**src/rtl/vending_machine_fsm_if.sv**
```systemverilog
// Coin/selection bus between the acceptor/buttons and the vending controller.
// Dispense and change codes travel back on the same bundle.
interface vending_machine_fsm_if;
    logic [1:0] money;
    logic [1:0] select;
    logic [1:0] item;
    logic [1:0] change;

    modport master (output money, output select, input item, input change);
    modport slave  (input money, input select, output item, output change);
endinterface

```
**src/rtl/vending_machine_fsm.sv**
```systemverilog
// Two-product vending controller: tracks credit from 10/50 coins and emits
// one-cycle registered dispense and change pulses.
module vending_machine_fsm (
    input  logic                  clk,
    input  logic                  reset,
    vending_machine_fsm_if.slave  bus
);
    localparam int unsigned CODE_W = 2;

    localparam logic [CODE_W-1:0] MONEY_10   = CODE_W'(1);
    localparam logic [CODE_W-1:0] MONEY_50   = CODE_W'(2);
    localparam logic [CODE_W-1:0] SEL_A      = CODE_W'(1);
    localparam logic [CODE_W-1:0] SEL_B      = CODE_W'(2);
    localparam logic [CODE_W-1:0] ITEM_NONE  = CODE_W'(0);
    localparam logic [CODE_W-1:0] ITEM_A     = CODE_W'(1);
    localparam logic [CODE_W-1:0] ITEM_B     = CODE_W'(2);
    localparam logic [CODE_W-1:0] CHANGE_0   = CODE_W'(0);
    localparam logic [CODE_W-1:0] CHANGE_10  = CODE_W'(1);
    localparam logic [CODE_W-1:0] CHANGE_30  = CODE_W'(2);
    localparam logic [CODE_W-1:0] CHANGE_40  = CODE_W'(3);

    typedef enum logic [1:0] {
        IDLE     = 2'd0,
        CREDIT10 = 2'd1,
        CREDIT50 = 2'd2,
        CREDIT60 = 2'd3
    } state_t;

    state_t             state, state_nxt;
    logic [CODE_W-1:0]  item_q, item_nxt;
    logic [CODE_W-1:0]  change_q, change_nxt;

    // State and output pulse registers; reset discards any held credit.
    always_ff @(posedge clk) begin
        if (reset) begin
            state    <= IDLE;
            item_q   <= ITEM_NONE;
            change_q <= CHANGE_0;
        end else begin
            state    <= state_nxt;
            item_q   <= item_nxt;
            change_q <= change_nxt;
        end
    end

    // Below 50 only coins matter; at 50 or more only selections matter.
    always_comb begin
        state_nxt  = state;
        item_nxt   = ITEM_NONE;
        change_nxt = CHANGE_0;
        unique case (state)
            IDLE: begin
                if (bus.money == MONEY_10) begin
                    state_nxt = CREDIT10;
                end else if (bus.money == MONEY_50) begin
                    state_nxt = CREDIT50;
                end
            end
            CREDIT10: begin
                if (bus.money == MONEY_10) begin
                    // Exactly 20 credited: item A is bought without a selection.
                    state_nxt = IDLE;
                    item_nxt  = ITEM_A;
                end else if (bus.money == MONEY_50) begin
                    state_nxt = CREDIT60;
                end
            end
            CREDIT50: begin
                if (bus.select == SEL_A) begin
                    state_nxt  = IDLE;
                    item_nxt   = ITEM_A;
                    change_nxt = CHANGE_30;
                end else if (bus.select == SEL_B) begin
                    state_nxt  = IDLE;
                    item_nxt   = ITEM_B;
                end
            end
            CREDIT60: begin
                if (bus.select == SEL_A) begin
                    state_nxt  = IDLE;
                    item_nxt   = ITEM_A;
                    change_nxt = CHANGE_40;
                end else if (bus.select == SEL_B) begin
                    state_nxt  = IDLE;
                    item_nxt   = ITEM_B;
                    change_nxt = CHANGE_10;
                end
            end
            default: state_nxt = IDLE;
        endcase
    end

    assign bus.item   = item_q;
    assign bus.change = change_q;
endmodule

```
**src/flat_wrapper.sv**
```systemverilog
// flat-port wrapper written by rule: the top's interface ports become plain ports
module vending_machine_fsm_flat 
  (clk, reset, bus_money, bus_select, bus_item, bus_change);
  vending_machine_fsm_if bus_i ();
  input  logic clk;
  input  logic reset;
  input wire logic [$bits(bus_i.money)-1:0] bus_money;
  input wire logic [$bits(bus_i.select)-1:0] bus_select;
  output wire logic [$bits(bus_i.item)-1:0] bus_item;
  output wire logic [$bits(bus_i.change)-1:0] bus_change;
  assign bus_i.money = bus_money;
  assign bus_i.select = bus_select;
  assign bus_item = bus_i.item;
  assign bus_change = bus_i.change;
  vending_machine_fsm u_core (.clk(clk), .reset(reset), .bus(bus_i));
endmodule
```
**config.mk**
```make
export PLATFORM = ihp-sg13g2
export DESIGN_NAME = vending_machine_fsm_flat
export DESIGN_NICKNAME = d
export VERILOG_FILES = /design/src/rtl/vending_machine_fsm_if.sv /design/src/rtl/vending_machine_fsm.sv /design/src/flat_wrapper.sv
export SDC_FILE = /design/constraint.sdc
export NUM_CORES = 1
export LEC_CHECK = 0
export BUFFER_PORTS_ARGS = -buffer_cell sg13g2_buf_2
export CAP_MARGIN = 20
export CELL_PAD_IN_SITES_DETAIL_PLACEMENT = 1
export CELL_PAD_IN_SITES_GLOBAL_PLACEMENT = 2
export CORE_AREA = 25 25 88 91
export DETAILED_ROUTE_END_ITERATION = 6
export DIE_AREA = 0 0 113 116
export PLACE_DENSITY = 0.43
export SLEW_MARGIN = 20
export SYNTH_ARGS = -nofsm -noshare
export SYNTH_HDL_FRONTEND = slang
export SYNTH_SLANG_ARGS = --single-unit
export TNS_END_PERCENT = 20
```
**constraint.sdc**
```tcl
create_clock -name clk -period 1.4 [get_ports clk]
set_input_delay 0.14 -clock clk [delete_from_list [all_inputs] [get_ports clk]]
set_output_delay 0.14 -clock clk [all_outputs]
set_load 0.03 [all_outputs]
```
## Yosys cells after proc, flatten, opt, wreduce, memory -nomap -nowiden

Index checks and enable logic that the tools add are counted.
Widths: inputs -> output; s select.

- Register bits: 6
- Logic and storage cells: 31

- Eq/ne operators: 10
- Multiplexer cells: 15
- Reductions and logical operators: 3

Operators by type and width:

| cell | count |
|---|---|
| $mux 2 | 10 |
| $ne 3x1->1 const B | 3 |
| $eq 2x2->1 const B | 4 |
| $pmux 2 s2 | 2 |
| $eq 2x1->1 const B | 3 |
| $pmux 2 s3 | 1 |
| $reduce_and 3->1 | 1 |
| $logic_not 2->1 | 1 |
| $mux 1 | 2 |
| $reduce_or 2->1 | 1 |

## Depth between registers and ports, before layout

Gate-level depths: netlist of run 1.

- Word-level depth: 4
- Gate-level depth with buffers: 3
- Depth with buffers taken out: 3

## Least setup slack after synthesis of run 1

No wires, ideal clock.

- Path type: reg-to-reg
- Start: register u_core.state[1]
- End: register u_core.state[0]
- Setup time: 0.122 ns
- Arrival: 0.486 ns
- Required time: 1.278 ns
- Path slack: 0.792 ns
- Cell stages (with the launch flop): 4
- Buffers on the path: 0
- Period minus slack after synthesis: 0.608 ns
- Path through: dfrbpq_1 > or2_1 > mux2_1 > a21oi_1

- Longest elaborated chain between the ends: 4
- Elaborated cells on any way between the ends: 10

RTL lines:

| item | RTL line | source |
|---|---|---|
| from (decl) | vending_machine_fsm.sv:29 | `state_t state, state_nxt;` |
| from (signal assigned) | vending_machine_fsm.sv:40 | `state <= state_nxt;` |
| $eq 2x2->1 | vending_machine_fsm.sv:51 | `unique case (state)` |
| $reduce_or 2->1 (no line) | n/a |  |
| $ne 3x1->1 (no line) | n/a |  |
| $reduce_and 3->1 (no line) | n/a |  |

Several ways; a longest one is shown, not always the timed one.
A chain may end at the register's enable or synchronous reset.

## Final worst setup path of run 1

Ends and elaborated chain as after synthesis.

==> results of run 1 <==
-- cell usage in the layout, fill, tap and decap left out --
master,instances
tiehi,6
nand3b_1,1
nand3_1,2
a21oi_1,2
nand2b_1,2
nor2_1,2
xnor2_1,1
a22oi_1,1
nor2b_2,1
dfrbpq_1,6
buf_2,12
nor3_1,3
mux2_1,1
inv_1,3
or2_1,1
-- cell type report --
cell class	instances	area share, %
Tie cell	6	6.84
Multi-Input combinational cell	17	27.4
Clock buffer	3	4.27
Timing Repair Buffer	9	12.8
Sequential cell	6	46.2
Inverter	3	2.56
-- sequential cells by signal (all words and copies together), names as in the netlist --
| name | cells |
|---|---|
| u_core.state | 2 |
| u_core.bus.change | 2 |
| u_core.bus.item | 2 |
-- routing by layer --
metal | GRT usage, % | wire, um | up-vias
Metal1 | - | - | 122
Metal3 | 2.80 | 626 | 0
Metal4 | 0 | 0 | 0
Metal5 | 0 | 0 | -
Metal2 | 2.11 | 326 | 101
-- worst paths after layout --
path / start / to / slack, ns / cells after the start
worst min-delay path: bus_select[1] / u_core.bus.change[1] / 0.14 / 2
worst min register to register: u_core.state[0] / u_core.bus.change[0] / 0.32 / 2
worst max-delay path: u_core.state[1] / u_core.state[0] / 0.73 / 3
worst max register to register: u_core.state[1] / u_core.state[0] / 0.73 / 3
-- worst max-delay path: stages, from the launching register on --
cell and delay [ns]:
dfrbpq_1 0.24, or2_1 0.13, mux2_1 0.11, a21oi_1 0.07
-- cell families after synthesis --
group                  synth area share, %
AO/OA/AOI/OAI                         5.90
XOR/XNOR                              2.95
buffers and inverters                 3.32
flip-flops                            59.8
multiplexers                          3.69
other                                 1.48
AND/OR/NAND/NOR                       22.9
-- where the power goes --
group / switching, mW / internal (mW)
Sequential: 0.00361 / 0.238
Combinational: 0.0136 / 0.0133
Clock: 0.0376 / 0.0420
Total: 0.0549 / 0.294
-- metrics by stage --
step	area, um2	util (%)
final	637	15.9
after global routing	637	15.9
after CTS	637	15.9
after detailed placement	610	15.2
after global placement	610	15.2
after floorplan	528	-
==> results.json, run 1 <==
{
  "status": "complete, no violations",
  "setup_ws_ns": 0.726,
  "finalSetupTns_ns": 0,
  "synth_cells": 27,
  "cp_max_fo": 8,
  "finalHoldViolCount": 0,
  "drv_fanout": 0,
  "clkSinkCount": 6,
  "fin_skew_ns": 0.00204,
  "power_mw": 0.349,
  "drc": 0,
  "setup_viol": 0,
  "tightest_slew_ns": 0.155,
  "drive_gt1_share_pct": 29.5,
  "die_w_um": 113,
  "synth_largest_area_cell": "dfrbpq_1",
  "fin_crit_sh_pct": 48.2,
  "num_rows": 17,
  "regArea_um2": 294,
  "timing.fmax_ghz": 1.48,
  "dp.cells": 41,
  "syn_avg_cell_area_um2": 18.2,
  "vdd_ir_drop_max_uv": 702,
  "n_tap_cell": 0,
  "clkTransAtPathRegs_ns": 0.04,
  "clockRootBuffer": "buf_2",
  "synth_top_area_share_pct": 59.8,
  "p_per_area_mw_per_mm2": 548,
  "ys_warn_count": 1,
  "rsz0062_at_grt": "no",
  "fillerInstances": 316,
  "synth_common_cells": "dfrbpq_1, inv_1, nor3_1",
  "synthTopCellsByArea": "dfrbpq_1, nor3_1, a21oi_1",
  "cts-htree-levels": 1,
  "crit_path_start_kind": "register",
  "initial_core_util_pct": 12.3,
  "synth_area_um2": 492,
  "cts_tree": "done",
  "boundaryPins": 10,
  "synth_most_common_cell": "dfrbpq_1",
  "ctsHoldBuffers": 0,
  "cts_setup_buffers": 0,
  "grt_pass1_wl_mm": 1.60,
  "place_congestion": 0.491,
  "ys_seq_area_share_pct": 59.8,
  "path_class": "register to register",
  "cellLeakagePower_nw": 207,
  "final_nets": 52,
  "worstPathArrival_ns": 0.70,
  "wl_um": 952,
  "min_path_type": "input port to register",
  "post-place-ws_ns": 0.720,
  "final_cells": 44,
  "clockBufferDepth": 2,
  "grt_overflow": 0,
  "yosysUniqueCellTypes": 14,
  "dr.pass1.iters": 2,
  "crit_path_end_kind": "register",
  "clkLatencyLatePin_ns": 0.14,
  "dp.final_hpwl_um": 787,
  "cts_made_buffers": 3,
  "ys_ff_latch": 6,
  "route.vias.total": 223,
  "multi_input_area_um2": 174,
  "track_usage_pct": 1.25,
  "cp.required_ns": 1.42,
  "syn2layout_area_growth_pct": 29.5,
  "vias_per_cell": 5.07,
  "cts_resized": 0,
  "final_max_slew_viol_count": 0,
  "ant_nets": 0,
  "cap_violations": 0,
  "period_minus_slack_ns": 0.674,
  "grt_pass1_vias": 259,
  "relSlewSlack_pct": 93.8,
  "wl_per_cell_um": 21.6,
  "diodes": 0,
  "grt_max_degree": 9,
  "hold_slack_ns": 0.138,
  "die_h_um": 116,
  "antenna_found_initial": 0,
  "port_buffers": 9,
  "drt_iter0_drc": 30,
  "die-area_mm2": 0.0131,
  "core_area_mm2": 0.00401,
  "synth_flop_cell": "dfrbpq_1"
}
(Power assumes the default switching activity.)
==> run 2, diff against run 1 <==
ABC_AREA = 1   (was not set)
PLACE_DENSITY = 0.5   (was 0.43)
clock period = 0.8 ns   (was 1.4 ns; I/O delays follow)
==> results.json, run 2 <==
{
  "core_area_mm2": 0.00401,
  "cp_max_fo": 6,
  "track_usage_pct": 1.39,
  "wl_per_cell_um": 19.1,
  "drv_fanout": 0,
  "internal_power_mw": 0.537,
  "dp.final_hpwl_mm": 1.01,
  "power_mw": 0.662,
  "initial_core_util_pct": 15.4,
  "antenna_found_initial": 0,
  "clockRootBuffer": "buf_2",
  "syn2layout_area_growth_pct": 23.5,
  "wl_metal3_um": 494,
  "cts_resized": 0,
  "tightest_slew_ns": 0.130,
  "synth-simple-area-share_pct": 42.1,
  "place_congestion": 0.480,
  "drt_iter0_drc": 13,
  "dp.cells": 58,
  "status": "complete, no violations",
  "p_seq_share_pct": 65.3,
  "synth_largest_area_cell": "dfrbpq_1",
  "path_class": "register to register",
  "power.switching_mw": 0.125,
  "period_minus_slack_ns": 0.723,
  "relSlewSlack_pct": 94.8,
  "cts_setup_buffers": 0,
  "final_nets": 69,
  "final_util_pct": 19.0,
  "synth_flop_cell": "dfrbpq_1",
  "timing.fmax_ghz": 1.38,
  "p_per_area_mw_per_mm2": 869,
  "vias_per_cell": 4.20,
  "synth_comb_area_leader": "simple AND/OR/NAND/NOR gates",
  "die-area_mm2": 0.0131,
  "synth_top_area_share_pct": 47.6,
  "finalHoldViolCount": 0,
  "fin_skew_ns": 0.00138,
  "cts_tree": "done",
  "final_cells": 61,
  "ys_warn_count": 1,
  "diodes": 0,
  "die_h_um": 116,
  "synth_mux_area_share_pct": 0,
  "wl_mm": 1.17,
  "drive_gt1_share_pct": 39.3,
  "cts_made_buffers": 3,
  "finalInstanceArea_um2": 762,
  "multi_input_area_um2": 269,
  "worstPathArrival_ns": 0.75,
  "cp.required_ns": 0.83,
  "synth_common_cells": "nand2_1, dfrbpq_1, nor2_1",
  "ctsHoldBuffers": 0,
  "num_rows": 17,
  "wl_metal2_um": 672,
  "fin_crit_sh_pct": 90.4,
  "clockBufferDepth": 2,
  "final_max_slew_viol_count": 0,
  "yosysUniqueCellTypes": 14,
  "die_w_um": 113,
  "ys_ff_latch": 6,
  "grt_max_degree": 7,
  "synth-xor-area-share_pct": 0,
  "cts-htree-levels": 1,
  "p_comb_share_pct": 13.5,
  "clkLatencyLatePin_ns": 0.14,
  "grt_overflow": 0,
  "swShare_pct": 18.8,
  "regArea_um2": 294,
  "setup_viol": 0,
  "vdd_ir_drop_max_uv": 2090,
  "synthTopCellsByArea": "dfrbpq_1, nand2_1, nand2_2",
  "clkSinkCount": 6,
  "ys_seq_area_share_pct": 47.6,
  "port_buffers": 9,
  "finalSetupTns_ns": 0,
  "grt_pass1_wl_mm": 1.82,
  "min_path_type": "input port to register",
  "synth_cells": 44,
  "final_common_cell": "buf_2",
  "clkTransAtPathRegs_ns": 0.04,
  "crit_path_end_kind": "register",
  "cellLeakagePower_nw": 199,
  "n_tap_cell": 0,
  "synth_area_um2": 617,
  "boundaryPins": 10,
  "fillerInstances": 319,
  "cap_violations": 0,
  "grt_pass1_vias": 311,
  "place_area_um2": 735,
  "final_cell_mix": "buf_2, nand2_1, nor2_1, dfrbpq_1, tiehi",
  "dr.pass1.iters": 2,
  "synth_most_common_cell": "nand2_1",
  "route.vias.total": 256,
  "drc": 0,
  "dr_wl_metal4_um": 0,
  "synth_compound_gate_area_share_pct": 1.47,
  "ant_nets": 0,
  "rsz0062_at_grt": "no",
  "syn_avg_cell_area_um2": 14.0,
  "crit_path_start_kind": "register",
  "pwr-share-clk_pct": 21.2
}
[run 2: cell count changes in the layout (fill, tap and decap cells not counted), moves of 2 or more]
cell and change:
nor3_1 -3, inv_2 +2, nand2b_1 -2, nor2_1 +4, nand2_2 +5, nor2b_1 +4, nand2_1 +8, nor2_2 +3
[run 2: power groups by stage]
stage	Clock, mW	Sequential [mW]	Combinational [mW]
final	0.140	0.433	0.0892
after global routing	0.163	0.433	0.103
after CTS	0.150	0.433	0.0918
after detailed placement	0	0.438	0.0915
after global placement	0	0.438	0.0915
after floorplan	0	0.441	0.0580
[run 2: metrics by stage]
stage,hold slack [ns],worst slack (ns)
after floorplan,0.140,0.142
after global placement,0.226,0.0852
after detailed placement,0.224,0.0748
after CTS,0.0669,0.0598
after global routing,0.0685,0.0108
final,0.0708,0.0769
[run 2: layer usage]
metal,vias up,share of wire (%),global-route usage [%]
Metal1,163,-,-
Metal2,93,58,3.38
Metal3,0,42,2.30
Metal4,0,0,0
Metal5,-,0,0
[run 2: final timing paths]
kind | from | slack (ns) | cells past startpoint | endpoint
setup reg to reg | u_core.state[1] | 0.08 | 5 | u_core.state[0]
hold reg to reg | u_core.state[0] | 0.32 | 2 | u_core.bus.change[0]
hold / removal | reset | 0.07 | 2 | u_core.bus.item[0]
setup / recovery | u_core.state[1] | 0.08 | 5 | u_core.state[0]
[run 2: cell type report]
cell class	count	share of cell area [%]
Sequential cell	6	38.6
Multi-Input combinational cell	30	35.2
Timing Repair Buffer	9	10.7
Inverter	7	6.19
Tie cell	6	5.71
Clock buffer	3	3.57
[run 2: cells by family after synthesis]
family	Yosys count
other cells	1
flops	6
simple gates	29
buf+inv	7
compound gates	1
[run 2: critical path, cell delays in order (launching register included)]
cell,delay (ns)
dfrbpq_1,0.23
nand2b_2,0.14
nor2b_1,0.07
nor2_1,0.04
nand2_1,0.03
nor2b_1,0.08
==> run 3, diff against run 2 <==
ABC_AREA = not set   (was 1)
PLACE_DENSITY = 0.43   (was 0.5)
==> results.json, run 3 (same netlist as run 1, synthesis figures left out) <==
{
  "status": "complete, no violations",
  "drt_iter0_drc": 19,
  "clkTransAtPathRegs_ns": 0.04,
  "cts_made_buffers": 3,
  "place_congestion": 0.491,
  "period_minus_slack_ns": 0.654,
  "vias_per_cell": 4.77,
  "final_nets": 52,
  "critPathMaxStageDelay_ns": 0.23,
  "vdd_ir_drop_max_uv": 850,
  "diodes": 0,
  "ctsHoldBuffers": 0,
  "drc": 0,
  "relSlewSlack_pct": 93.7,
  "cellLeakagePower_nw": 207,
  "wl_um": 966,
  "die_w_um": 113,
  "rsz0062_at_grt": "no",
  "final_cell_mix": "buf_2, dfrbpq_1, tiehi",
  "grt_max_degree": 9,
  "dr.pass1.iters": 2,
  "dp.final_hpwl_um": 808,
  "core_area_mm2": 0.00401,
  "cts_tree": "done",
  "die-area_mm2": 0.0131,
  "ant_nets": 0,
  "drive_gt1_share_pct": 29.5,
  "setup_viol": 0,
  "finalHoldViolCount": 0,
  "timing.fmax_ghz": 1.53,
  "fin_crit_sh_pct": 81.7,
  "finalSetupTns_ns": 0,
  "boundaryPins": 10,
  "cts_resized": 0,
  "grt_pass1_vias": 242,
  "clockBufferDepth": 2,
  "cpMaxStageDelayCell": "dfrbpq_1",
  "crit_path_end_kind": "register",
  "r2r_setup_slack_ns": 0.15,
  "grt_pass1_wl_mm": 1.49,
  "cp_max_fo": 8,
  "track_usage_pct": 1.22,
  "worstPathArrival_ns": 0.68,
  "fin_skew_ns": 0.00282,
  "clockRootBuffer": "buf_2",
  "antenna_found_initial": 0,
  "tightest_slew_ns": 0.158,
  "initial_core_util_pct": 12.3,
  "clkSinkCount": 6,
  "die_h_um": 116,
  "clkLatencyLatePin_ns": 0.15,
  "final_util_pct": 15.9,
  "cts-htree-levels": 1,
  "dp.cells": 41,
  "n_tap_cell": 0,
  "cp.required_ns": 0.83,
  "p_per_area_mw_per_mm2": 962,
  "syn2layout_area_growth_pct": 29.5,
  "num_rows": 17,
  "fillerInstances": 314,
  "drv_fanout": 0,
  "final_max_slew_viol_count": 0,
  "crit_path_start_kind": "register",
  "wl_per_cell_um": 22.0,
  "min_path_type": "input port to register",
  "grt_overflow": 0,
  "cp_cell_sequence": "or2_1, mux2_1, a21oi_1",
  "port_buffers": 9,
  "path_class": "register to register",
  "final_common_cell": "buf_2",
  "route.vias.total": 210,
  "cap_violations": 0,
  "final_cells": 44,
  "cts_setup_buffers": 0
}
[run 3: changes by cell type in the layout (fill, tap and decap cells not counted), sizes merged, moves of 3 or more]
cell	previous run	this run
nor2	9	2
nor2b	4	1
nand2	13	0
inv	7	3
nor3	0	3
[run 3: metal layers]
metal | wire (um) | vias up | global-route usage, %
Metal1 | - | 122 | -
Metal5 | 0 | - | 0
Metal4 | 0 | 0 | 0
Metal3 | 625 | 0 | 2.69
Metal2 | 340 | 88 | 2.11
[run 3: per-stage QoR]
step           power, mW  cell area, um2  hold slack, ns  worst slack, ns
3_3_place_gp       0.476             610           0.231            0.148
6_report           0.613             637          0.0686            0.146
2_1_floorplan      0.455             528           0.133            0.192
5_1_grt            0.645             637          0.0583           0.0988
4_1_cts            0.623             637          0.0651            0.133
3_5_place_dp       0.475             610           0.227            0.151
[run 3: final cells by class]
class	count	area (um2)	area share (%)
Clock buffer	3	27.2	4.27
Sequential cell	6	294	46.2
Timing Repair Buffer	9	81.6	12.8
Tie cell	6	43.5	6.84
Inverter	3	16.3	2.56
Multi-Input combinational cell	17	174	27.4
[run 3: report_power, final]
part | switching (mW) | internal, mW | total, mW
logic | 0.0239 | 0.0233 | 0.0472
clock network | 0.0689 | 0.0736 | 0.143
registers | 0.00577 | 0.417 | 0.423
total | 0.0985 | 0.514 | 0.613
[run 3: critical path: cells and delay by family, from the launching register on]
family	cells	cell delay [ns]
flip-flops	1	0.23
AND/OR/NAND/NOR	1	0.13
multiplexers	1	0.11
AO/OA/AOI/OAI	1	0.07
[run 3: worst paths after layout]
kind	start	end	cells after the start
setup / recovery	u_core.state[1]	u_core.state[0]	3
setup reg to reg	u_core.state[1]	u_core.state[0]	3
hold reg to reg	u_core.state[0]	u_core.bus.change[0]	2
hold / removal	reset	u_core.state[0]	2
